Note: the PDK is modified. The flow below ran on IHP SG13G2 with a modified .lib file, in which the cells' delays, pin capacitances and power were randomly rescaled. The results are therefore not those of the original IHP SG13G2. The other PDK files (.lef, .gds, wire RC) are unchanged.

$ cat config.mk
export PLATFORM = ihp-sg13g2
export DESIGN_NAME = spi_rx_deserializer
export DESIGN_NICKNAME = d
export VERILOG_FILES = /design/src/rtl/spi_rx_deserializer.sv
export SDC_FILE = /design/constraint.sdc
export NUM_CORES = 1
export LEC_CHECK = 0
export BUFFER_PORTS_ARGS = -buffer_cell sg13g2_buf_4
export CAP_MARGIN = 20
export CORE_ASPECT_RATIO = 1.25
export CORE_MARGIN = 18
export CORE_UTILIZATION = 30
export CTS_CLUSTER_SIZE = 4
export DETAILED_ROUTE_END_ITERATION = 8
export GPL_TIMING_DRIVEN = 0
export LIB_FILES = /design/modified/sg13g2_stdcell_typ_1p20V_25C.lib
export SETUP_SLACK_MARGIN = 0.05
export SYNTH_ARGS = -nofsm -noshare
export SYNTH_HDL_FRONTEND = slang
export SYNTH_SLANG_ARGS = --single-unit
$ cat constraint.sdc
create_clock -name i_clk -period 1.2 [get_ports i_clk]
set_input_delay 0.12 -clock i_clk [delete_from_list [all_inputs] [get_ports i_clk]]
set_output_delay 0.12 -clock i_clk [all_outputs]
set_load 0.02 [all_outputs]
$ cat src/rtl/spi_rx_deserializer.sv
// SPI receive deserializer: assembles DATA_WIDTH sampled bits into a word and
// hands completed words off through a valid/ready holding register.
module spi_rx_deserializer #(
    parameter int DATA_WIDTH = 8,
    localparam int CNT_W = $clog2(DATA_WIDTH)
) (
    input  logic                  i_clk,
    input  logic                  i_reset,
    input  logic                  i_sclk_enable,
    input  logic                  i_shift_enable,
    input  logic                  i_serial_in,
    input  logic                  i_MSB,
    input  logic                  i_ready,
    input  logic                  i_clear_errors,
    output logic [DATA_WIDTH-1:0] o_data,
    output logic                  o_valid,
    output logic                  o_busy,
    output logic                  o_overrun,
    output logic                  o_abort
);

    logic [DATA_WIDTH-1:0] sreg_q, sreg_d;
    logic [DATA_WIDTH-1:0] data_q, data_d;
    logic [CNT_W-1:0]      cnt_q, cnt_d;
    logic                  msb_q, msb_d;
    logic                  valid_q, valid_d;
    logic                  overrun_q, overrun_d;
    logic                  abort_q, abort_d;

    logic [DATA_WIDTH-1:0] shifted;
    logic                  order;
    logic                  last_bit;
    logic                  complete;
    logic                  overrun_set;
    logic                  abort_set;

    // The first bit of a word follows i_MSB live; later bits use the latched order.
    assign order    = (cnt_q == '0) ? i_MSB : msb_q;
    assign shifted  = order ? {sreg_q[DATA_WIDTH-2:0], i_serial_in}
                            : {i_serial_in, sreg_q[DATA_WIDTH-1:1]};
    assign last_bit = (cnt_q == CNT_W'(DATA_WIDTH - 1));

    always_comb begin
        sreg_d      = sreg_q;
        cnt_d       = cnt_q;
        msb_d       = msb_q;
        complete    = 1'b0;
        abort_set   = 1'b0;

        if (!i_shift_enable) begin
            if (cnt_q != '0) begin
                cnt_d     = '0;
                sreg_d    = '0;
                abort_set = 1'b1;
            end
        end else if (i_sclk_enable) begin
            sreg_d = shifted;
            if (cnt_q == '0) begin
                msb_d = i_MSB;
            end
            if (last_bit) begin
                cnt_d    = '0;
                complete = 1'b1;
            end else begin
                cnt_d = cnt_q + CNT_W'(1);
            end
        end
    end

    always_comb begin
        data_d      = data_q;
        valid_d     = valid_q;
        overrun_set = 1'b0;

        if (valid_q && i_ready) begin
            valid_d = 1'b0;
        end
        // A word completing into a full, unconsumed holding register is dropped.
        if (complete) begin
            if (!valid_q || i_ready) begin
                data_d  = shifted;
                valid_d = 1'b1;
            end else begin
                overrun_set = 1'b1;
            end
        end
    end

    always_comb begin
        overrun_d = overrun_q;
        abort_d   = abort_q;
        if (i_clear_errors) begin
            overrun_d = 1'b0;
            abort_d   = 1'b0;
        end
        if (overrun_set) begin
            overrun_d = 1'b1;
        end
        if (abort_set) begin
            abort_d = 1'b1;
        end
    end

    always_ff @(posedge i_clk or negedge i_reset) begin
        if (!i_reset) begin
            sreg_q    <= '0;
            data_q    <= '0;
            cnt_q     <= '0;
            msb_q     <= 1'b1;
            valid_q   <= 1'b0;
            overrun_q <= 1'b0;
            abort_q   <= 1'b0;
        end else begin
            sreg_q    <= sreg_d;
            data_q    <= data_d;
            cnt_q     <= cnt_d;
            msb_q     <= msb_d;
            valid_q   <= valid_d;
            overrun_q <= overrun_d;
            abort_q   <= abort_d;
        end
    end

    assign o_data    = data_q;
    assign o_valid   = valid_q;
    assign o_busy    = (cnt_q != '0);
    assign o_overrun = overrun_q;
    assign o_abort   = abort_q;

endmodule

$ cat ihp-sg13g2_excerpts/config.mk
# From ihp-sg13g2/config.mk (excerpt)
# The design's config.mk overrides what is set with ?=.
export DONT_USE_CELLS += \
sg13g2_lgcp_1 \
sg13g2_sighold \
sg13g2_slgcp_1 \
sg13g2_dfrbp_2
export CORE_MARGIN ?= 17.5
export PLACE_DENSITY ?= 0.65
export MIN_ROUTING_LAYER    ?= Metal2
export MAX_ROUTING_LAYER    ?= Metal5
$ cat ihp-sg13g2_excerpts/tech.lef
# From ihp-sg13g2/lef/sg13g2_tech.lef (excerpt)
LAYER Metal2
  TYPE ROUTING ;
  DIRECTION VERTICAL ;
  PITCH 0.48 ;
  WIDTH 0.20 ;
END Metal2
LAYER Metal3
  TYPE ROUTING ;
  DIRECTION HORIZONTAL ;
  PITCH 0.42 ;
  WIDTH 0.20 ;
END Metal3
LAYER Metal4
  TYPE ROUTING ;
  DIRECTION VERTICAL ;
  PITCH 0.48 ;
  WIDTH 0.20 ;
END Metal4
LAYER Metal5
  TYPE ROUTING ;
  DIRECTION HORIZONTAL ;
  PITCH 0.42 ;
  WIDTH 0.20 ;
END Metal5
# From ihp-sg13g2/lef/sg13g2_stdcell.lef (excerpt)
SITE CoreSite
  CLASS CORE ;
  SIZE 0.48 BY 3.78 ;
END CoreSite
$ cat ihp-sg13g2_excerpts/setRC.tcl
# From ihp-sg13g2/setRC.tcl (excerpt)
# kohm/um and pF/um, for estimates until the routed wires are extracted.
set_layer_rc -layer Metal2 -resistance 2.53519E-03 -capacitance 1.69121E-04
set_layer_rc -layer Metal3 -resistance 1.54329E-03 -capacitance 1.82832E-04
set_layer_rc -layer Metal4 -resistance 6.31424E-04 -capacitance 1.66454E-04
set_layer_rc -layer Metal5 -resistance 6.84051E-04 -capacitance 8.57431E-05
set_wire_rc -signal -resistance 2.07259E-03 -capacitance 1.73072E-04
set_wire_rc -clock -resistance 2.48603E-03 -capacitance 1.44812E-04
$ cat ihp-sg13g2_excerpts/modified/cells.lib
/* modified .lib: these are not the original PDK's values */
/* Excerpt of the modified library that the flow read. It holds, for a selection of cell families,
   the type with the most instances after synthesis of run 1. Some cells of the worst setup path
   after synthesis of run 1 are included. Some of that path's arcs have their delay table, with only
   the index points near the path's slews and loads. Where several tables fit an arc's edges, the
   slowest sets its delay; tables that set no delay on this path are left out. Further tables are
   examples, with their first few index points only. Everything else is left out. */
/* /design/modified/sg13g2_stdcell_typ_1p20V_25C.lib (modified) */
library (sg13g2_stdcell_typ_1p20V_25C) {
  delay_model : table_lookup;
  capacitive_load_unit (1,pf);
  leakage_power_unit : "1pW";
  time_unit : "1ns";
  voltage_unit : "1V";
  nom_voltage : 1.2;
  power_lut_template (POWER_7x7ds1) {
    variable_1 : input_transition_time;
    variable_2 : total_output_net_capacitance;
  }
  lu_table_template (TIMING_DELAY_7x7ds1) {
    variable_1 : input_net_transition;
    variable_2 : total_output_net_capacitance;
  }
  power_lut_template (passive_POWER_7x1ds1) {
    variable_1 : input_transition_time;
  }
  cell (sg13g2_a21o_1) {
    area : 12.7008;
    pin (X) {
      direction : "output";
      function : "((A1*A2)+B1)";
      max_capacitance : 0.3;
      timing () {
        related_pin : "A2";
        timing_sense : positive_unate;
        timing_type : combinational;
        when : "!B1";
        cell_fall (TIMING_DELAY_7x7ds1) {
          index_1 ("0.0186, 0.0966");
          index_2 ("0.001, 0.0234");
          values ( \
            "0.121669, 0.19969", \
            "0.159483, 0.2383" \
          );
        }
      }
    }
    pin (A1) {
      direction : "input";
      capacitance : 0.00279911;
      rise_capacitance : 0.00279128;
      fall_capacitance : 0.00280695;
    }
    pin (A2) {
      direction : "input";
      capacitance : 0.00289156;
      rise_capacitance : 0.00293693;
      fall_capacitance : 0.00284618;
    }
    pin (B1) {
      direction : "input";
      capacitance : 0.00271058;
      rise_capacitance : 0.00277684;
      fall_capacitance : 0.00264433;
    }
  }
  cell (sg13g2_a21oi_2) {
    area : 14.5152;
    cell_leakage_power : 141.947;
    pin (Y) {
      direction : "output";
      function : "!((A1*A2)+B1)";
      max_capacitance : 0.6;
      internal_power () {
        related_pin : "B1";
        rise_power (POWER_7x7ds1) {
          index_1 ("0.0186, 0.0966");
          index_2 ("0.001, 0.0468, 0.078");
          values ( \
            "0.00768079, 0.0094478, 0.00930378", \
            "0.00765704, 0.0086835, 0.00859197" \
          );
        }
      }
    }
    pin (A1) {
      direction : "input";
      capacitance : 0.00598743;
      rise_capacitance : 0.00593085;
      fall_capacitance : 0.006044;
    }
    pin (A2) {
      direction : "input";
      capacitance : 0.00626269;
      rise_capacitance : 0.0063565;
      fall_capacitance : 0.00616888;
    }
    pin (B1) {
      direction : "input";
      capacitance : 0.00580931;
      rise_capacitance : 0.0059551;
      fall_capacitance : 0.00566352;
    }
  }
  cell (sg13g2_and2_1) {
    area : 9.072;
    cell_leakage_power : 93.5748;
    pin (X) {
      direction : "output";
      function : "(A*B)";
      max_capacitance : 0.3;
      timing () {
        related_pin : "A";
        timing_sense : positive_unate;
        timing_type : combinational;
        cell_rise (TIMING_DELAY_7x7ds1) {
          index_1 ("0.0186, 0.0966");
          index_2 ("0.001, 0.0234, 0.039");
          values ( \
            "0.0835348, 0.170203, 0.225269", \
            "0.124094, 0.211989, 0.266959" \
          );
        }
      }
    }
    pin (A) {
      direction : "input";
      capacitance : 0.00211032;
      rise_capacitance : 0.00211183;
      fall_capacitance : 0.00210881;
    }
    pin (B) {
      direction : "input";
      capacitance : 0.00210498;
      rise_capacitance : 0.00214928;
      fall_capacitance : 0.00206067;
    }
  }
  cell (sg13g2_buf_4) {
    area : 14.5152;
    cell_leakage_power : 357.595;
    pin (X) {
      direction : "output";
      function : "A";
      max_capacitance : 1.2;
      timing () {
        related_pin : "A";
        timing_sense : positive_unate;
        timing_type : combinational;
        cell_rise (TIMING_DELAY_7x7ds1) {
          index_1 ("0.0966, 0.174");
          index_2 ("0.001, 0.0936");
          values ( \
            "0.105808, 0.177993", \
            "0.133545, 0.208054" \
          );
        }
      }
    }
    pin (A) {
      direction : "input";
      capacitance : 0.00407237;
      rise_capacitance : 0.00424512;
      fall_capacitance : 0.00389962;
    }
  }
  cell (sg13g2_dfrbpq_1) {
    area : 48.9888;
    cell_leakage_power : 602.409;
    pin (Q) {
      direction : "output";
      function : "IQ";
      max_capacitance : 0.3;
      timing () {
        related_pin : "CLK";
        timing_sense : non_unate;
        timing_type : rising_edge;
        cell_fall (TIMING_DELAY_7x7ds1) {
          index_1 ("0.0186, 0.0966");
          index_2 ("0.001, 0.0234, 0.039");
          values ( \
            "0.245313, 0.332498, 0.387532", \
            "0.305111, 0.392496, 0.447749" \
          );
        }
      }
    }
    pin (CLK) {
      direction : "input";
      capacitance : 0.00318513;
      rise_capacitance : 0.00341475;
      fall_capacitance : 0.00291724;
      internal_power () {
        rise_power (passive_POWER_7x1ds1) {
          index_1 ("0.0186, 0.0966");
          values ( \
            "0.0167911, 0.016204" \
          );
        }
      }
    }
    pin (D) {
      direction : "input";
      capacitance : 0.00163256;
      rise_capacitance : 0.00162096;
      fall_capacitance : 0.00164418;
    }
    pin (RESET_B) {
      direction : "input";
      capacitance : 0.00584966;
      rise_capacitance : 0.00586108;
      fall_capacitance : 0.00584014;
    }
    ff (IQ,IQN) {
      clear : "RESET_B'";
      clocked_on : "CLK";
      next_state : "D";
    }
  }
  cell (sg13g2_inv_1) {
    area : 5.4432;
    cell_leakage_power : 47.2524;
    pin (Y) {
      direction : "output";
      function : "!(A)";
      max_capacitance : 0.3;
      timing () {
        related_pin : "A";
        timing_sense : negative_unate;
        timing_type : combinational;
        cell_rise (TIMING_DELAY_7x7ds1) {
          index_1 ("0.0186, 0.0966");
          index_2 ("0.001, 0.0234");
          values ( \
            "0.027968, 0.11546", \
            "0.0541734, 0.173235" \
          );
        }
      }
    }
    pin (A) {
      direction : "input";
      capacitance : 0.00243733;
      rise_capacitance : 0.00248132;
      fall_capacitance : 0.00239335;
    }
  }
  cell (sg13g2_mux2_1) {
    area : 18.144;
    cell_leakage_power : 243.876;
    pin (X) {
      direction : "output";
      function : "(!S*A0)+(S*A1)";
      max_capacitance : 0.3;
      timing () {
        related_pin : "S";
        timing_sense : negative_unate;
        timing_type : combinational;
        when : "(A0 * !A1)";
        cell_fall (TIMING_DELAY_7x7ds1) {
          index_1 ("0.0186, 0.0966");
          index_2 ("0.001, 0.0234");
          values ( \
            "0.135835, 0.20059", \
            "0.168552, 0.233237" \
          );
        }
      }
      internal_power () {
        related_pin : "S";
        rise_power (POWER_7x7ds1) {
          index_1 ("0.0186, 0.0966");
          index_2 ("0.001, 0.0234, 0.039");
          values ( \
            "0.0181535, 0.0189147, 0.0189697", \
            "0.0179709, 0.0186935, 0.0188103" \
          );
        }
      }
    }
    pin (A0) {
      direction : "input";
      capacitance : 0.00264152;
      rise_capacitance : 0.00268186;
      fall_capacitance : 0.00260118;
    }
    pin (A1) {
      direction : "input";
      capacitance : 0.00274038;
      rise_capacitance : 0.00278056;
      fall_capacitance : 0.0027002;
    }
    pin (S) {
      direction : "input";
      capacitance : 0.00479779;
      rise_capacitance : 0.00484176;
      fall_capacitance : 0.00475383;
    }
  }
  cell (sg13g2_nand2b_1) {
    area : 9.072;
    cell_leakage_power : 81.0293;
    pin (Y) {
      direction : "output";
      function : "!(!A_N*B)";
      max_capacitance : 0.3;
      timing () {
        related_pin : "A_N";
        timing_sense : positive_unate;
        timing_type : combinational;
        cell_rise (TIMING_DELAY_7x7ds1) {
          index_1 ("0.0186, 0.0966, 0.174");
          index_2 ("0.001, 0.0234, 0.039");
          values ( \
            "0.0562571, 0.126968, 0.173971", \
            "0.0922764, 0.163604, 0.210808", \
            "0.114993, 0.186973, 0.234103" \
          );
        }
      }
    }
    pin (A_N) {
      direction : "input";
      capacitance : 0.0019507;
      rise_capacitance : 0.00197673;
      fall_capacitance : 0.00192467;
    }
    pin (B) {
      direction : "input";
      capacitance : 0.00263207;
      rise_capacitance : 0.00273503;
      fall_capacitance : 0.00252912;
    }
  }
  cell (sg13g2_nor3_2) {
    area : 16.3296;
    cell_leakage_power : 233.995;
    pin (Y) {
      direction : "output";
      function : "!(A+B+C)";
      max_capacitance : 0.6;
      timing () {
        related_pin : "A";
        timing_sense : negative_unate;
        timing_type : combinational;
        cell_rise (TIMING_DELAY_7x7ds1) {
          index_1 ("0.0966, 0.174");
          index_2 ("0.001, 0.0468");
          values ( \
            "0.0825546, 0.262628", \
            "0.0955042, 0.281539" \
          );
        }
      }
    }
    pin (A) {
      direction : "input";
      capacitance : 0.00599008;
      rise_capacitance : 0.00592167;
      fall_capacitance : 0.00605849;
    }
    pin (B) {
      direction : "input";
      capacitance : 0.00598187;
      rise_capacitance : 0.00598016;
      fall_capacitance : 0.00598358;
    }
    pin (C) {
      direction : "input";
      capacitance : 0.00579472;
      rise_capacitance : 0.00597288;
      fall_capacitance : 0.00561656;
    }
  }
  cell (sg13g2_o21ai_1) {
    area : 9.072;
    cell_leakage_power : 97.5128;
    pin (Y) {
      direction : "output";
      function : "!((A1+A2)*B1)";
      max_capacitance : 0.3;
      timing () {
        related_pin : "A1";
        timing_sense : negative_unate;
        timing_type : combinational;
        cell_rise (TIMING_DELAY_7x7ds1) {
          index_1 ("0.0186, 0.0966");
          index_2 ("0.001, 0.0234");
          values ( \
            "0.0915729, 0.306369", \
            "0.130627, 0.350764" \
          );
        }
      }
    }
    pin (A1) {
      direction : "input";
      capacitance : 0.00323669;
      rise_capacitance : 0.00332561;
      fall_capacitance : 0.00314776;
    }
    pin (A2) {
      direction : "input";
      capacitance : 0.00320698;
      rise_capacitance : 0.00338644;
      fall_capacitance : 0.00302751;
    }
    pin (B1) {
      direction : "input";
      capacitance : 0.00308124;
      rise_capacitance : 0.00316764;
      fall_capacitance : 0.00299485;
    }
  }
  cell (sg13g2_or4_1) {
    area : 14.5152;
    cell_leakage_power : 74.4654;
    pin (X) {
      direction : "output";
      function : "(A+B+C+D)";
      max_capacitance : 0.3;
      timing () {
        related_pin : "A";
        timing_sense : positive_unate;
        timing_type : combinational;
        cell_rise (TIMING_DELAY_7x7ds1) {
          index_1 ("0.0186, 0.0966, 0.174");
          index_2 ("0.001, 0.0234");
          values ( \
            "0.0884905, 0.17972", \
            "0.144925, 0.235955", \
            "0.183923, 0.27657" \
          );
        }
      }
    }
    pin (A) {
      direction : "input";
      capacitance : 0.00212204;
      rise_capacitance : 0.00213284;
      fall_capacitance : 0.00211124;
    }
    pin (B) {
      direction : "input";
      capacitance : 0.00204766;
      rise_capacitance : 0.00207645;
      fall_capacitance : 0.00201889;
    }
    pin (C) {
      direction : "input";
      capacitance : 0.0020208;
      rise_capacitance : 0.0020626;
      fall_capacitance : 0.001979;
    }
    pin (D) {
      direction : "input";
      capacitance : 0.00195348;
      rise_capacitance : 0.00203899;
      fall_capacitance : 0.00186797;
    }
  }
  cell (sg13g2_xnor2_1) {
    area : 14.5152;
    cell_leakage_power : 218.139;
    pin (Y) {
      direction : "output";
      function : "!(A^B)";
      max_capacitance : 0.3;
      timing () {
        related_pin : "A";
        timing_sense : non_unate;
        timing_type : combinational;
        cell_rise (TIMING_DELAY_7x7ds1) {
          index_1 ("0.0186, 0.0966, 0.174");
          index_2 ("0.001, 0.0234, 0.039");
          values ( \
            "0.0886656, 0.303856, 0.450446", \
            "0.133559, 0.35629, 0.503473", \
            "0.161447, 0.401578, 0.550032" \
          );
        }
      }
    }
    pin (A) {
      direction : "input";
      capacitance : 0.00505961;
      rise_capacitance : 0.00508948;
      fall_capacitance : 0.00502974;
    }
    pin (B) {
      direction : "input";
      capacitance : 0.00457948;
      rise_capacitance : 0.00459865;
      fall_capacitance : 0.00456031;
    }
  }
}
The following results are with the modified .lib, not the original.
# The excerpt's cells in the synthesized netlist of run 1
# synth_cell_usage
lib_cell	n	total_area_um2
mux2_1	32	580.6
dfrbpq_1	23	1126.7
inv_1	9	49.0
a21oi_2	8	116.1
a21o_1	8	101.6
buf_4	5	72.6
and2_1	4	36.3
nand2b_1	4	36.3
xnor2_1	2	29.0
o21ai_1	2	18.1
nor3_2	1	16.3
or4_1	1	14.5
other types (9)	12	112.5
total	111	2309.7

# Worst setup path after synthesis of run 1, arc by arc
# No wires, ideal clock.
# synth_path_start
kind	flip-flop to flip-flop
launch_clock_arrival_ns	0.0000
# synth_arcs
lib_cell	pins	edges	input_transition_ns	fanout	output_load_pF	cell_delay_ns
dfrbpq_1	CLK->Q	rise->fall	0.0000	5	0.0180	0.2974
nor3_2	A->Y	fall->rise	0.1008	3	0.0139	0.1342
buf_4	A->X	rise->rise	0.1157	10	0.0407	0.1439
mux2_1	S->X	rise->fall	0.0562	2	0.0054	0.1645
a21o_1	A2->X	fall->fall	0.0416	1	0.0016	0.1350
# synth_path_end
t_arrival_ns	0.8750
required_ns	1.0076
setup_slack_ns	0.1326

The following results are with the modified .lib, not the original.
==> summary.txt, run 1 <==
Outcome
  – Run status: complete, no violations

Die
  – Tap cells: 0
  – # IOs: 20
  – DIE AREA: between 0.015 and 0.02 mm2
  – Cell row count: 25
  – Placeable Area: ~0.0074 mm2
  – Starting Density: 0.3124
  – Die width: 114.5 um
  – Die Y: approximately 130 um

Synth
  – Synth Cell Area: about 0.0023 mm2
  – Post-synthesis cell count: 111
  – Seq/Total Area, Yosys: 0.4878
  – Most frequent cells after synthesis: mux2_1, dfrbpq_1, inv_1
  – Synth area leader: dfrbpq_1
  – Synth Net Count: about 120
  – Yosys cell types: 21
  – Most common cell in the netlist: mux2_1
  – FF+latch count, synth: 23
  – Ys flop type: dfrbpq_1
  – Syn. warnings: 1
  – Syn Area/Cell: around 21 um2
  – Area contributors post-synth: dfrbpq_1, mux2_1, a21oi_2, a21o_1, buf_4
  – Synth top area share: 0.4878

Clock network
  – Worst-Skew Late Latency: around 0.18 ns
  – CTS tree: done
  – H-Tree Depth: 2
  – Clock-pin slew on the worst setup and hold paths: about 0.040 ns
  – Clock tree buffer depth: 2
  – Root Driver: buf_4
  – CTS Hold Bufs: 0
  – CTS Buf Count: 5
  – Clock Sinks: 23

Worst setup path
  – Worst reg2reg path startpoint: cnt_q[0]$_DFFE_PN0P_
  – Reg-to-Reg End: sreg_q[5]$_DFFE_PN0P_
  – Startpoint types: register
  – R2r setup slk: around 0.053 ns
  – Crit Path Class: reg -> reg
  – CP max FO: 8
  – Worst r2r path cells: 5
  – Worst Path Required: between 1 and 1.5 ns
  – Crit end category: register
  – WP data arrival: between 1 and 1.5 ns

Hold path
  – Hold Path Cell Cnt: 2
  – Hold Startpoint: i_shift_enable
  – Min-delay worst type: in -> reg
  – Endpoint, Worst Hold: cnt_q[0]$_DFFE_PN0P_

Layout
  – Diode count: 0
  – Synth-to-Final Area Change: 21.29%
  – Register area: about 0.0011 mm2
  – Fin cells: about 150
  – Share of cells above drive strength 1: 0.3154
  – Final Net Count: 158
  – Multi-input logic area: about 0.0010 mm2
  – Finished Cell Area: roughly 0.0028 mm2
  – Fillcell total: between 400 and 500

Global routing
  – GRT Total Usage: 0.04080
  – Largest net degree at the start of global routing: 9
  – First-pass GRT wire length: approximately 6600 um
  – Initial antenna violation count: 0
  – Vias in the first global route: between 900 and 1,000
  – Global route overflow: 0

STA
  – Final cycle utilization of the critical path: 0.9561
  – Relative slew slack: 0.9021
  – Endpoints failing setup: 0
  – Count of final max-slew check failures: 0
  – Max-fanout violation count: 0
  – RSZ-0062 raised after global routing: yes
  – Max Freq: just under 0.9 GHz
  – Minimum clock period: 1.147 ns
  – Final hold viol count: 0
  – Worst Skew: 0.001167 ns
  – Worst Tran Pin Value: approximately 0.25 ns

Place
  – Dpl cells: 137
  – Port-buffer cells: 18
  – RePlAce Congestion: around 0.51
  – Hpwl dp: 3028 um
  – Placed Area: about 0.0026 mm2

Pwr
  – Total Power: approximately 0.0024 W
  – Max IR drop VDD: ~8.6 mV
  – Pwr per Cell Area: just under 900 mW/mm2
  – Leak pwr: 209.0 nW

Drt
  – Post-route DRC: 0
  – Routed wire length: around 4200 um
  – Initial DRC Count: 44
  – Via count: slightly above 900
  – Pre-Repair DR Iteration Count: 4
  – Post-DRT Antenna Nets: 0
  – Via-to-Cell Ratio: 6.081
  – DR WL/cell: about 28 um

Run
  – Max Cap Viol: 0
## power breakdown
part | internal, W | switching (W)
logic | 0.000262 | 0.000120
registers | 0.00165 | 0.0000175
clock network | 0.000194 | 0.000186
total | 0.00210 | 0.000324
## state kept, by name, indices dropped and copies added (netlist names)
register / flops
o_abort: 1
cnt_q: 3
msb_q: 1
o_valid: 1
o_overrun: 1
sreg_q: 8
o_data: 8
## stage by stage
stage                     utilization  hold slack [ns]  setup TNS (ns)  setup slack, ns
after floorplan                     -           0.2444               0           0.1326
after global placement         0.3477           0.3312               0          0.05022
after detailed placement       0.3556           0.3330          -1.044          -0.1536
after CTS                      0.3755           0.1302               0          0.05872
after global routing           0.3789           0.1273        -0.07415         -0.02569
final                          0.3789           0.1374               0          0.05263
## worst max-delay path by stage
stage,slack [ns],from,depth (start not counted),end
global placement,0.05,cnt_q[2]$_DFFE_PN0P_,4,sreg_q[3]$_DFFE_PN0P_
detailed placement,-0.15,cnt_q[2]$_DFFE_PN0P_,5,sreg_q[6]$_DFFE_PN0P_
floorplan,0.13,cnt_q[2]$_DFFE_PN0P_,4,sreg_q[2]$_DFFE_PN0P_
CTS,0.06,cnt_q[1]$_DFFE_PN0P_,5,o_data[0]$_DFFE_PN0P_
finish,0.05,cnt_q[0]$_DFFE_PN0P_,5,sreg_q[5]$_DFFE_PN0P_
global route,-0.03,cnt_q[0]$_DFFE_PN0P_,5,sreg_q[5]$_DFFE_PN0P_
## routing by layer
layer / up-vias / track usage / routed length (um) / share of wire
Metal1: 481 / - / - / -
Metal2: 405 / 0.1023 / 2291 / 0.55
Metal3: 20 / 0.06461 / 1834 / 0.44
Metal4: 0 / 0 / 67 / 0.016
Metal5: - / 0 / 0 / 0
## final cells by class
type                            count  share of cell area
Sequential cell                    23              0.4041
Multi-Input combinational cell     72              0.3731
Timing Repair Buffer               32              0.1412
Buffer                              7             0.03497
Inverter                            9             0.01749
Clock buffer                        6             0.02915
## cells by family (layout without fill, tap and decap cells)
family / count (synthesis) / count (layout) / share of synthesized area
buffers and inverters: 16 / 54 / 0.05970
AO/OA/AOI/OAI: 19 / 19 / 0.1060
multiplexers: 32 / 32 / 0.2514
flip-flops: 23 / 23 / 0.4878
AND/OR/NAND/NOR: 18 / 18 / 0.07620
XOR/XNOR: 3 / 3 / 0.01885
## cells in the final DEF, fill, tap and decap left out
| cell | count |
|---|---|
| o21ai_1 | 2 |
| buf_4 | 29 |
| nand3_1 | 3 |
| nor3_2 | 1 |
| inv_1 | 9 |
| nand4_1 | 1 |
| nand2b_1 | 4 |
| and2_1 | 4 |
| xnor2_1 | 2 |
| xor2_1 | 1 |
| a21oi_1 | 1 |
| buf_1 | 11 |
| a21oi_2 | 8 |
| nand2_1 | 2 |
| nor2b_1 | 1 |
| buf_2 | 3 |
| and2_2 | 1 |
| or4_1 | 1 |
| a21o_1 | 8 |
| dfrbpq_1 | 20 |
| mux2_1 | 32 |
| buf_8 | 2 |
| dfrbpq_2 | 3 |
## timing repair
action / CTS / global route
setup buffers: 5 / 1
pin swaps: 4 / 1
resized for setup: 8 / 3
endpoints found under the setup margin: 18 / 17
## worst max-delay path: stages (launching register included)
cell      delay [ns]
dfrbpq_2        0.30
buf_2           0.08
or4_1           0.27
buf_8           0.11
a21oi_2         0.08
a21o_1          0.10
No activity file was read; power rests on OpenSTA's default activity.
==> run 2, diff against run 1 <==
--- a/config.mk
+++ b/config.mk
@@ -5,6 +5,7 @@
 export SDC_FILE = /design/constraint.sdc
 export NUM_CORES = 1
 export LEC_CHECK = 0
+export ABC_AREA = 1
 export BUFFER_PORTS_ARGS = -buffer_cell sg13g2_buf_4
 export CAP_MARGIN = 20
 export CORE_ASPECT_RATIO = 1.25
The following results are with the modified .lib, not the original.
==> run 2 against run 1 <==
Against the previous run:
- worst setup slack got worse by 0.041 ns
- clock skew rose by 0.0050 ns
- non-clock buffer count rose by 19
- largest cell class unchanged
==> summary.txt, run 2 <==
STA
  – Final setup TNS: 0 ns (unchanged)
  – Relative slew slack: 0.9025 (was 0.9021)
  – Minimum clock period: 1.189 ns (was 1.147 ns)
  – Endpoints failing setup: 0 (unchanged)
  – RSZ-0062 raised after global routing: yes (unchanged)
  – Count of final max-slew check failures: 0 (unchanged)
  – Max Freq: 0.8413 GHz (was 0.8716 GHz)
  – Worst Tran Pin Value: 0.2444 ns (was 0.2454 ns)
  – Final hold viol count: 0 (unchanged)
  – Final cycle utilization of the critical path: 0.9906 (was 0.9561)
  – Max-fanout violation count: 0 (unchanged)
  – Worst Skew: 0.006179 ns (was 0.001167 ns)

Worst setup path
  – Crit end category: register (unchanged)
  – Critical-path top delay cell: dfrbpq_2 (unchanged)
  – Most used cell along the critical path: nor2_2
  – Crit Path Class: reg -> reg (unchanged)
  – WP data arrival: 1.18 ns (was 1.14 ns)
  – CP max stage delay: 0.33 ns (was 0.30 ns)
  – Worst Path Buf+Inv: 3 (was 2)
  – Startpoint types: register (unchanged)
  – Cell Chain, Critical Path: nor3_2, nor2b_2, buf_8, buf_16, nor2_2, buf_8, nor2_2, nor2_2, nor2_1, nor2_1 (was buf_2, or4_1, buf_8, a21oi_2, a21o_1)
  – Worst Path Required: 1.19 ns (about the same)
  – Crit-path leading delay family: simple AND/OR/NAND/NOR gates (was flip-flops)
  – CP max FO: 8 (unchanged)

Clock network
  – Worst-Skew Late Latency: 0.18 ns (about the same)
  – H-Tree Depth: 2 (unchanged)
  – Clock-pin slew on the worst setup and hold paths: 0.05 ns (was 0.04 ns)
  – CTS Hold Bufs: 0 (unchanged)
  – CTS tree: done (unchanged)
  – CTS Buf Count: 5 (unchanged)
  – Clock Sinks: 23 (unchanged)
  – Clock tree buffer depth: 2 (unchanged)
  – Root Driver: buf_4 (unchanged)

Pwr
  – Logic pwr share: 0.410 (was 0.158)
  – Pwr per Cell Area: 1532 mW/mm2 (was 866.0 mW/mm2)
  – Switch share: 0.2384 (was 0.1334)
  – Max IR drop VDD: 10.53 mV (was 8.588 mV)
  – Switching power: 0.001089 W (was 0.0003235 W)
  – Seq pwr share: 0.507 (was 0.686)
  – Clock power frac: 0.082 (was 0.156)
  – Int Pwr: 0.003478 W (was 0.002102 W)
  – Leak pwr: 178.6 nW (was 209.0 nW)

Die
  – DIE AREA: 0.01402 mm2 (was 0.01535 mm2)
  – Placeable Area: 0.006619 mm2 (was 0.007394 mm2)
  – # IOs: 20 (unchanged)
  – Cell row count: 24 (was 25)
  – Starting Density: 0.3067 (was 0.3124)
  – Die Y: 128.0 um (was 134.1 um)
  – Tap cells: 0 (unchanged)
  – Die width: 109.6 um (was 114.5 um)

Global routing
  – Initial antenna violation count: 0 (unchanged)
  – GRT Total Usage: 0.04340 (was 0.04080)
  – Vias in the first global route: 1,068 (was 996)
  – Global route overflow: 0 (unchanged)
  – Largest net degree at the start of global routing: 9 (unchanged)
  – First-pass GRT wire length: 6508 um (was 6602 um)

Synth
  – Post-synthesis cell count: 133 (was 111)
  – Most frequent cells after synthesis: nor2_1, nand2_1, dfrbpq_1 (was mux2_1, dfrbpq_1, inv_1)
  – Synth Cell Area: 0.002030 mm2 (was 0.002310 mm2)
  – Seq/Total Area, Yosys: 0.5550 (was 0.4878)
  – Syn Area/Cell: 15.27 um2 (was 20.81 um2)
  – FF+latch count, synth: 23 (unchanged)
  – Yosys cell types: 19 (was 21)
  – Ys flop type: dfrbpq_1 (unchanged)
  – Area contributors post-synth: dfrbpq_1, nor2_1, nand2_1, a21oi_1, nor3_1 (was dfrbpq_1, mux2_1, a21oi_2, a21o_1, buf_4)
  – Syn. warnings: 1 (unchanged)
  – Synth area leader: dfrbpq_1 (unchanged)
  – Synth Net Count: 141 (was 119)
  – Most common cell in the netlist: nor2_1 (was mux2_1)
  – Synth top area share: 0.5550 (was 0.4878)

Hold path
  – Min-delay worst type: in -> reg (unchanged)

Layout
  – Synth-to-Final Area Change: 46.83% (was 21.29%)
  – Diode count: 0 (unchanged)
  – Share of cells above drive strength 1: 0.4870 (was 0.3154)
  – Most frequent cells in the layout: buf_1, buf_4, nor2_2 (was mux2_1, buf_4, dfrbpq_1)
  – Final Net Count: 202 (was 158)
  – Fin cells: 193 (was 149)
  – Finished Cell Area: 0.002981 mm2 (was 0.002801 mm2)

Drt
  – Initial DRC Count: 56 (was 44)
  – Post-DRT Antenna Nets: 0 (unchanged)
  – Post-route DRC: 0 (unchanged)
  – Routed wire length: 4450 um (was 4193 um)
  – Via count: 1,040 (was 906)
  – Via-to-Cell Ratio: 5.389 (was 6.081)
  – Pre-Repair DR Iteration Count: 4 (unchanged)
  – DR WL/cell: 23.06 um (was 28.14 um)

Place
  – Placed Area: 0.002386 mm2 (was 0.002629 mm2)
  – RePlAce Congestion: 0.4663 (was 0.5078)
  – Hpwl dp: 2833 um (was 3028 um)
  – Port-buffer cells: 19 (was 18)
  – Dpl cells: 163 (was 137)

Outcome
  – Run status: complete, no violations (unchanged)

Run
  – Max Cap Viol: 0 (unchanged)
run 2: cell count changes after synthesis, sizes merged, moves of 5 or more:
cell,previous run,this run
a21o,8,0
and2,5,0
mux2,32,0
nand2,2,29
nor2,0,40
nor3,1,9
run 2: power by group through the flow:
stage | Sequential (W) | Clock [W] | Combinational (W)
2_1_floorplan | 0.00236 | 0 | 0.000706
3_3_place_gp | 0.00230 | 0 | 0.00113
3_5_place_dp | 0.00231 | 0 | 0.00117
4_1_cts | 0.00230 | 0.000386 | 0.00156
5_1_grt | 0.00234 | 0.000408 | 0.00200
6_report | 0.00232 | 0.000376 | 0.00187
run 2: timing repair:
item | in CTS | in global routing
setup buffers | 17 | 9
pin swaps | 9 | 9
endpoints found under the hold margin | 0 | 0
resized for setup | 36 | 36
setup endpoints to repair | 21 | 21
run 2: cell type report:
cell class	count	area, um2
buffer	4	63.50
clock buffer	6	81.65
fill	395	3638
inverter	5	34.47
multi-input combinational	101	997.9
sequential	23	1132
timing repair buffer	54	671.3
run 2: final timing paths:
path | start | endpoint | slack [ns] | cells after the start
worst max-delay path | cnt_q[2]$_DFFE_PN0P_ | o_data[6]$_DFFE_PN0P_ | 0.01 | 10
worst min-delay path | i_shift_enable | cnt_q[2]$_DFFE_PN0P_ | 0.13 | 3
max in group asynchronous | i_reset | o_data[5]$_DFFE_PN0P_ | 0.47 | 3
worst min register to register | o_data[5]$_DFFE_PN0P_ | o_data[5]$_DFFE_PN0P_ | 0.43 | 2
min in group asynchronous | i_reset | sreg_q[4]$_DFFE_PN0P_ | 0.39 | 2
worst max register to register | cnt_q[2]$_DFFE_PN0P_ | o_data[6]$_DFFE_PN0P_ | 0.01 | 10
run 2: worst register-to-register path, stage by stage (launching register included):
cell and delay (ns):
dfrbpq_2 0.33, nor3_2 0.11, nor2b_2 0.05, buf_8 0.07, buf_16 0.07, nor2_2 0.08
buf_8 0.10, nor2_2 0.03, nor2_2 0.07, nor2_1 0.04, nor2_1 0.06
run 2: cell families after synthesis:
| family | synth area share |
|---|---|
| buffers and inverters | 0.04111 |
| AO/OA/AOI/OAI | 0.06256 |
| AND/OR/NAND/NOR | 0.3414 |
| flip-flops | 0.5550 |
run 2: per-stage QoR:
step	hold WS [ns]	setup WS (ns)	util	total power, W
global route	0.1217	-0.04517	0.4504	0.004751
CTS	0.1279	0.04755	0.4186	0.004246
finish	0.1322	0.01133	0.4504	0.004567
global placement	0.3239	0.01337	0.3484	0.003433
floorplan	0.2472	0.1008	-	0.003066
detailed placement	0.3290	-0.1775	0.3605	0.003481
run 2: metal layers:
metal,track usage,routed length (um),up-vias
Metal1,-,-,560
Metal2,0.1261,2715,454
Metal3,0.05811,1592,26
Metal4,0,142,0
Metal5,0,0,-
==> run 3, diff against run 2 <==
--- a/config.mk
+++ b/config.mk
@@ -8,7 +8,6 @@
 export ABC_AREA = 1
 export BUFFER_PORTS_ARGS = -buffer_cell sg13g2_buf_4
 export CAP_MARGIN = 20
-export CORE_ASPECT_RATIO = 1.25
 export CORE_MARGIN = 18
 export CORE_UTILIZATION = 30
 export CTS_CLUSTER_SIZE = 4
==> constraint.sdc (replaced) <==
create_clock -name i_clk -period 1.22 [get_ports i_clk]
set_input_delay 0.122 -clock i_clk [delete_from_list [all_inputs] [get_ports i_clk]]
set_output_delay 0.122 -clock i_clk [all_outputs]
set_load 0.02 [all_outputs]
The following results are with the modified .lib, not the original.
==> run 3 against run 2 <==
Against the previous run:
- die area is 0.26% lower
- sequential power is 2% lower
- design area is 3.5% lower
- via count is 2.7% lower
- cell count is 3.6% lower
- worst setup slack better by 0.047 ns
- global-route usage is 0.11 points lower
- clock power is 1% lower
- count of clock-buffer cells in the layout stayed put
- non-clock buffer count is 7 lower
- sequential share of layout area is 1.4 points higher
- power is 4.3% lower
==> summary.txt, run 3 (same netlist as run 2, synthesis figures left out) <==
STA
  – Worst Tran Pin Value: 0.2521 ns (was 0.2444 ns)
  – Final hold viol count: 0 (unchanged)
  – Worst Skew: 0.002881 ns (was 0.006179 ns)
  – Max Freq: 0.8612 GHz (was 0.8413 GHz)
  – RSZ-0062 raised after global routing: yes (unchanged)
  – Final cycle utilization of the critical path: 0.9518 (was 0.9906)
  – Minimum clock period: 1.161 ns (was 1.189 ns)
  – Fin Hold WS: 0.1406 ns (was 0.1322 ns)
  – Endpoints failing setup: 0 (unchanged)
  – Max-fanout violation count: 0 (unchanged)
  – Relative slew slack: 0.8995 (was 0.9025)
  – Setup ws final: 0.05880 ns (was 0.01133 ns)
  – Count of final max-slew check failures: 0 (unchanged)

Worst setup path
  – WP data arrival: 1.16 ns (was 1.18 ns)
  – Reg-to-Reg End: o_data[5]$_DFFE_PN0P_ (was o_data[6]$_DFFE_PN0P_)
  – Critical-path top delay cell: dfrbpq_2 (unchanged)
  – Crit Path Class: reg -> reg (unchanged)
  – Worst reg2reg path startpoint: cnt_q[1]$_DFFE_PN0P_ (was cnt_q[2]$_DFFE_PN0P_)
  – Worst Path Required: 1.22 ns (was 1.19 ns)
  – CP max FO: 8 (unchanged)
  – Crit end category: register (unchanged)
  – Worst r2r path cells: 7 (was 10)
  – R2r setup slk: 0.06 ns (was 0.01 ns)
  – CP max stage delay: 0.34 ns (was 0.33 ns)
  – Cell Chain, Critical Path: buf_1, nand3_1, nor2_2, buf_1, nand2_2, nor2_1, nor2_1 (was nor3_2, nor2b_2, buf_8, buf_16, nor2_2, buf_8, nor2_2, nor2_2, nor2_1, nor2_1)
  – Startpoint types: register (unchanged)

Place
  – Hpwl dp: 2943 um (was 2833 um)
  – Placed Area: 0.002386 mm2 (unchanged)
  – Dpl ws: -0.1705 ns (was -0.1775 ns)
  – Dpl cells: 163 (unchanged)
  – Port-buffer cells: 19 (unchanged)
  – RePlAce Congestion: 0.4920 (was 0.4663)

Drt
  – Post-DRT Antenna Nets: 0 (unchanged)
  – DR WL/cell: 22.99 um (was 23.06 um)
  – Via count: 1,012 (was 1,040)
  – Routed wire length: 4276 um (was 4450 um)
  – Pre-Repair DR Iteration Count: 4 (unchanged)
  – Initial DRC Count: 33 (was 56)
  – Post-route DRC: 0 (unchanged)
  – Via-to-Cell Ratio: 5.441 (was 5.389)

Layout
  – Most common cell after layout, fill and taps aside: buf_4
  – Synth-to-Final Area Change: 41.64% (was 46.83%)
  – Share of cells above drive strength 1: 0.4409 (was 0.4870)
  – Finished Cell Area: 0.002876 mm2 (was 0.002981 mm2)
  – Fin cells: 186 (was 193)
  – Diode count: 0 (unchanged)
  – Final Net Count: 195 (was 202)
  – Fillcell total: 399 (was 395)
  – Util after Layout: 0.4440 (was 0.4504)
  – Most frequent cells in the layout: buf_4, buf_1, nor2_2 (was buf_1, buf_4, nor2_2)

Die
  – Die Y: 118.3 um (was 128.0 um)
  – Tap cells: 0 (unchanged)
  – # IOs: 20 (unchanged)
  – Starting Density: 0.3134 (was 0.3067)
  – Placeable Area: 0.006477 mm2 (was 0.006619 mm2)
  – DIE AREA: 0.01399 mm2 (was 0.01402 mm2)
  – Die width: 118.3 um (was 109.6 um)
  – Cell row count: 21 (was 24)

Global routing
  – Global route overflow: 0 (unchanged)
  – Vias in the first global route: 1,056 (was 1,068)
  – Largest net degree at the start of global routing: 9 (unchanged)
  – GRT Total Usage: 0.04232 (was 0.04340)
  – Initial antenna violation count: 0 (unchanged)
  – First-pass GRT wire length: 6516 um (was 6508 um)

Clock network
  – Clock tree buffer depth: 2 (unchanged)
  – Clock-pin slew on the worst setup and hold paths: 0.04 ns (was 0.05 ns)
  – Clock Sinks: 23 (unchanged)
  – CTS Hold Bufs: 0 (unchanged)
  – CTS tree: done (unchanged)
  – H-Tree Depth: 2 (unchanged)
  – CTS Buf Count: 5 (unchanged)
  – Root Driver: buf_4 (unchanged)
  – Worst-Skew Late Latency: 0.18 ns (about the same)

Pwr
  – Pwr per Cell Area: 1520 mW/mm2 (was 1532 mW/mm2)
  – Max IR drop VDD: 9.054 mV (was 10.53 mV)
  – Leak pwr: 174.4 nW (was 178.6 nW)

Outcome
  – Run status: complete, no violations (unchanged)

Run
  – Max Cap Viol: 0 (unchanged)

Hold path
  – Min-delay worst type: in -> reg (unchanged)
  – Hold Path Cell Cnt: 2 (was 3)
  – Hold Startpoint: i_clear_errors (was i_shift_enable)
  – Endpoint, Worst Hold: o_overrun$_DFFE_PN0P_ (was cnt_q[2]$_DFFE_PN0P_)
-- run 3: changes by cell type in the layout (fill, tap and decap cells not counted), sizes merged --
cell	delta
buf	-7
-- run 3: layout make-up --
cell class                      instances  area (um2)  share of cell area
Buffer                                  3       39.92             0.01388
Clock buffer                            6       81.65             0.02839
Inverter                                5       34.47             0.01199
Multi-Input combinational cell        101       958.0              0.3331
Sequential cell                        23        1132              0.3937
Timing Repair Buffer                   48       629.6              0.2189
-- run 3: repair_timing --
item,4_1_cts,5_1_grt
gates resized for setup,26,36
pin swaps,5,5
setup buffers,9,9
setup endpoints to repair,18,20
-- run 3: routing by layer --
metal / share of wire / vias up / wire length [um] / track usage
Metal2: 0.58 / 449 / 2465 / 0.1058
Metal3: 0.41 / 16 / 1736 / 0.06812
Metal4: 0.017 / 0 / 73 / 0
Metal5: 0 / - / 0 / 0
Metal1: - / 547 / - / -
-- run 3: how the worst max path moves through the flow --
stage	startpoint	to	slack, ns
floorplan	cnt_q[0]$_DFFE_PN0P_	cnt_q[1]$_DFFE_PN0P_	0.12
global placement	cnt_q[0]$_DFFE_PN0P_	o_data[0]$_DFFE_PN0P_	0.05
detailed placement	cnt_q[1]$_DFFE_PN0P_	sreg_q[1]$_DFFE_PN0P_	-0.17
CTS	cnt_q[0]$_DFFE_PN0P_	sreg_q[6]$_DFFE_PN0P_	0.06
global route	cnt_q[1]$_DFFE_PN0P_	o_data[5]$_DFFE_PN0P_	-0.04
finish	cnt_q[1]$_DFFE_PN0P_	o_data[5]$_DFFE_PN0P_	0.06
-- run 3: worst max-delay path: cells and delay by family, from the launching register on --
family	cells	cell delay, ns
buffers and inverters	2	0.17
flip-flops	1	0.34
AND/OR/NAND/NOR	5	0.47
-- run 3: metrics by stage --
| stage | setup TNS (ns) | power [W] |
|---|---|---|
| floorplan | 0 | 0.003015 |
| global placement | 0 | 0.003375 |
| detailed placement | -2.480 | 0.003438 |
| CTS | 0 | 0.004066 |
| global route | -0.2792 | 0.004561 |
| finish | 0 | 0.004373 |
-- run 3: where the power goes --
part / switching (W) / internal [W]
Sequential: 0.000137 / 0.00215
Clock: 0.000182 / 0.000191
Combinational: 0.000710 / 0.00101
Total: 0.00103 / 0.00334
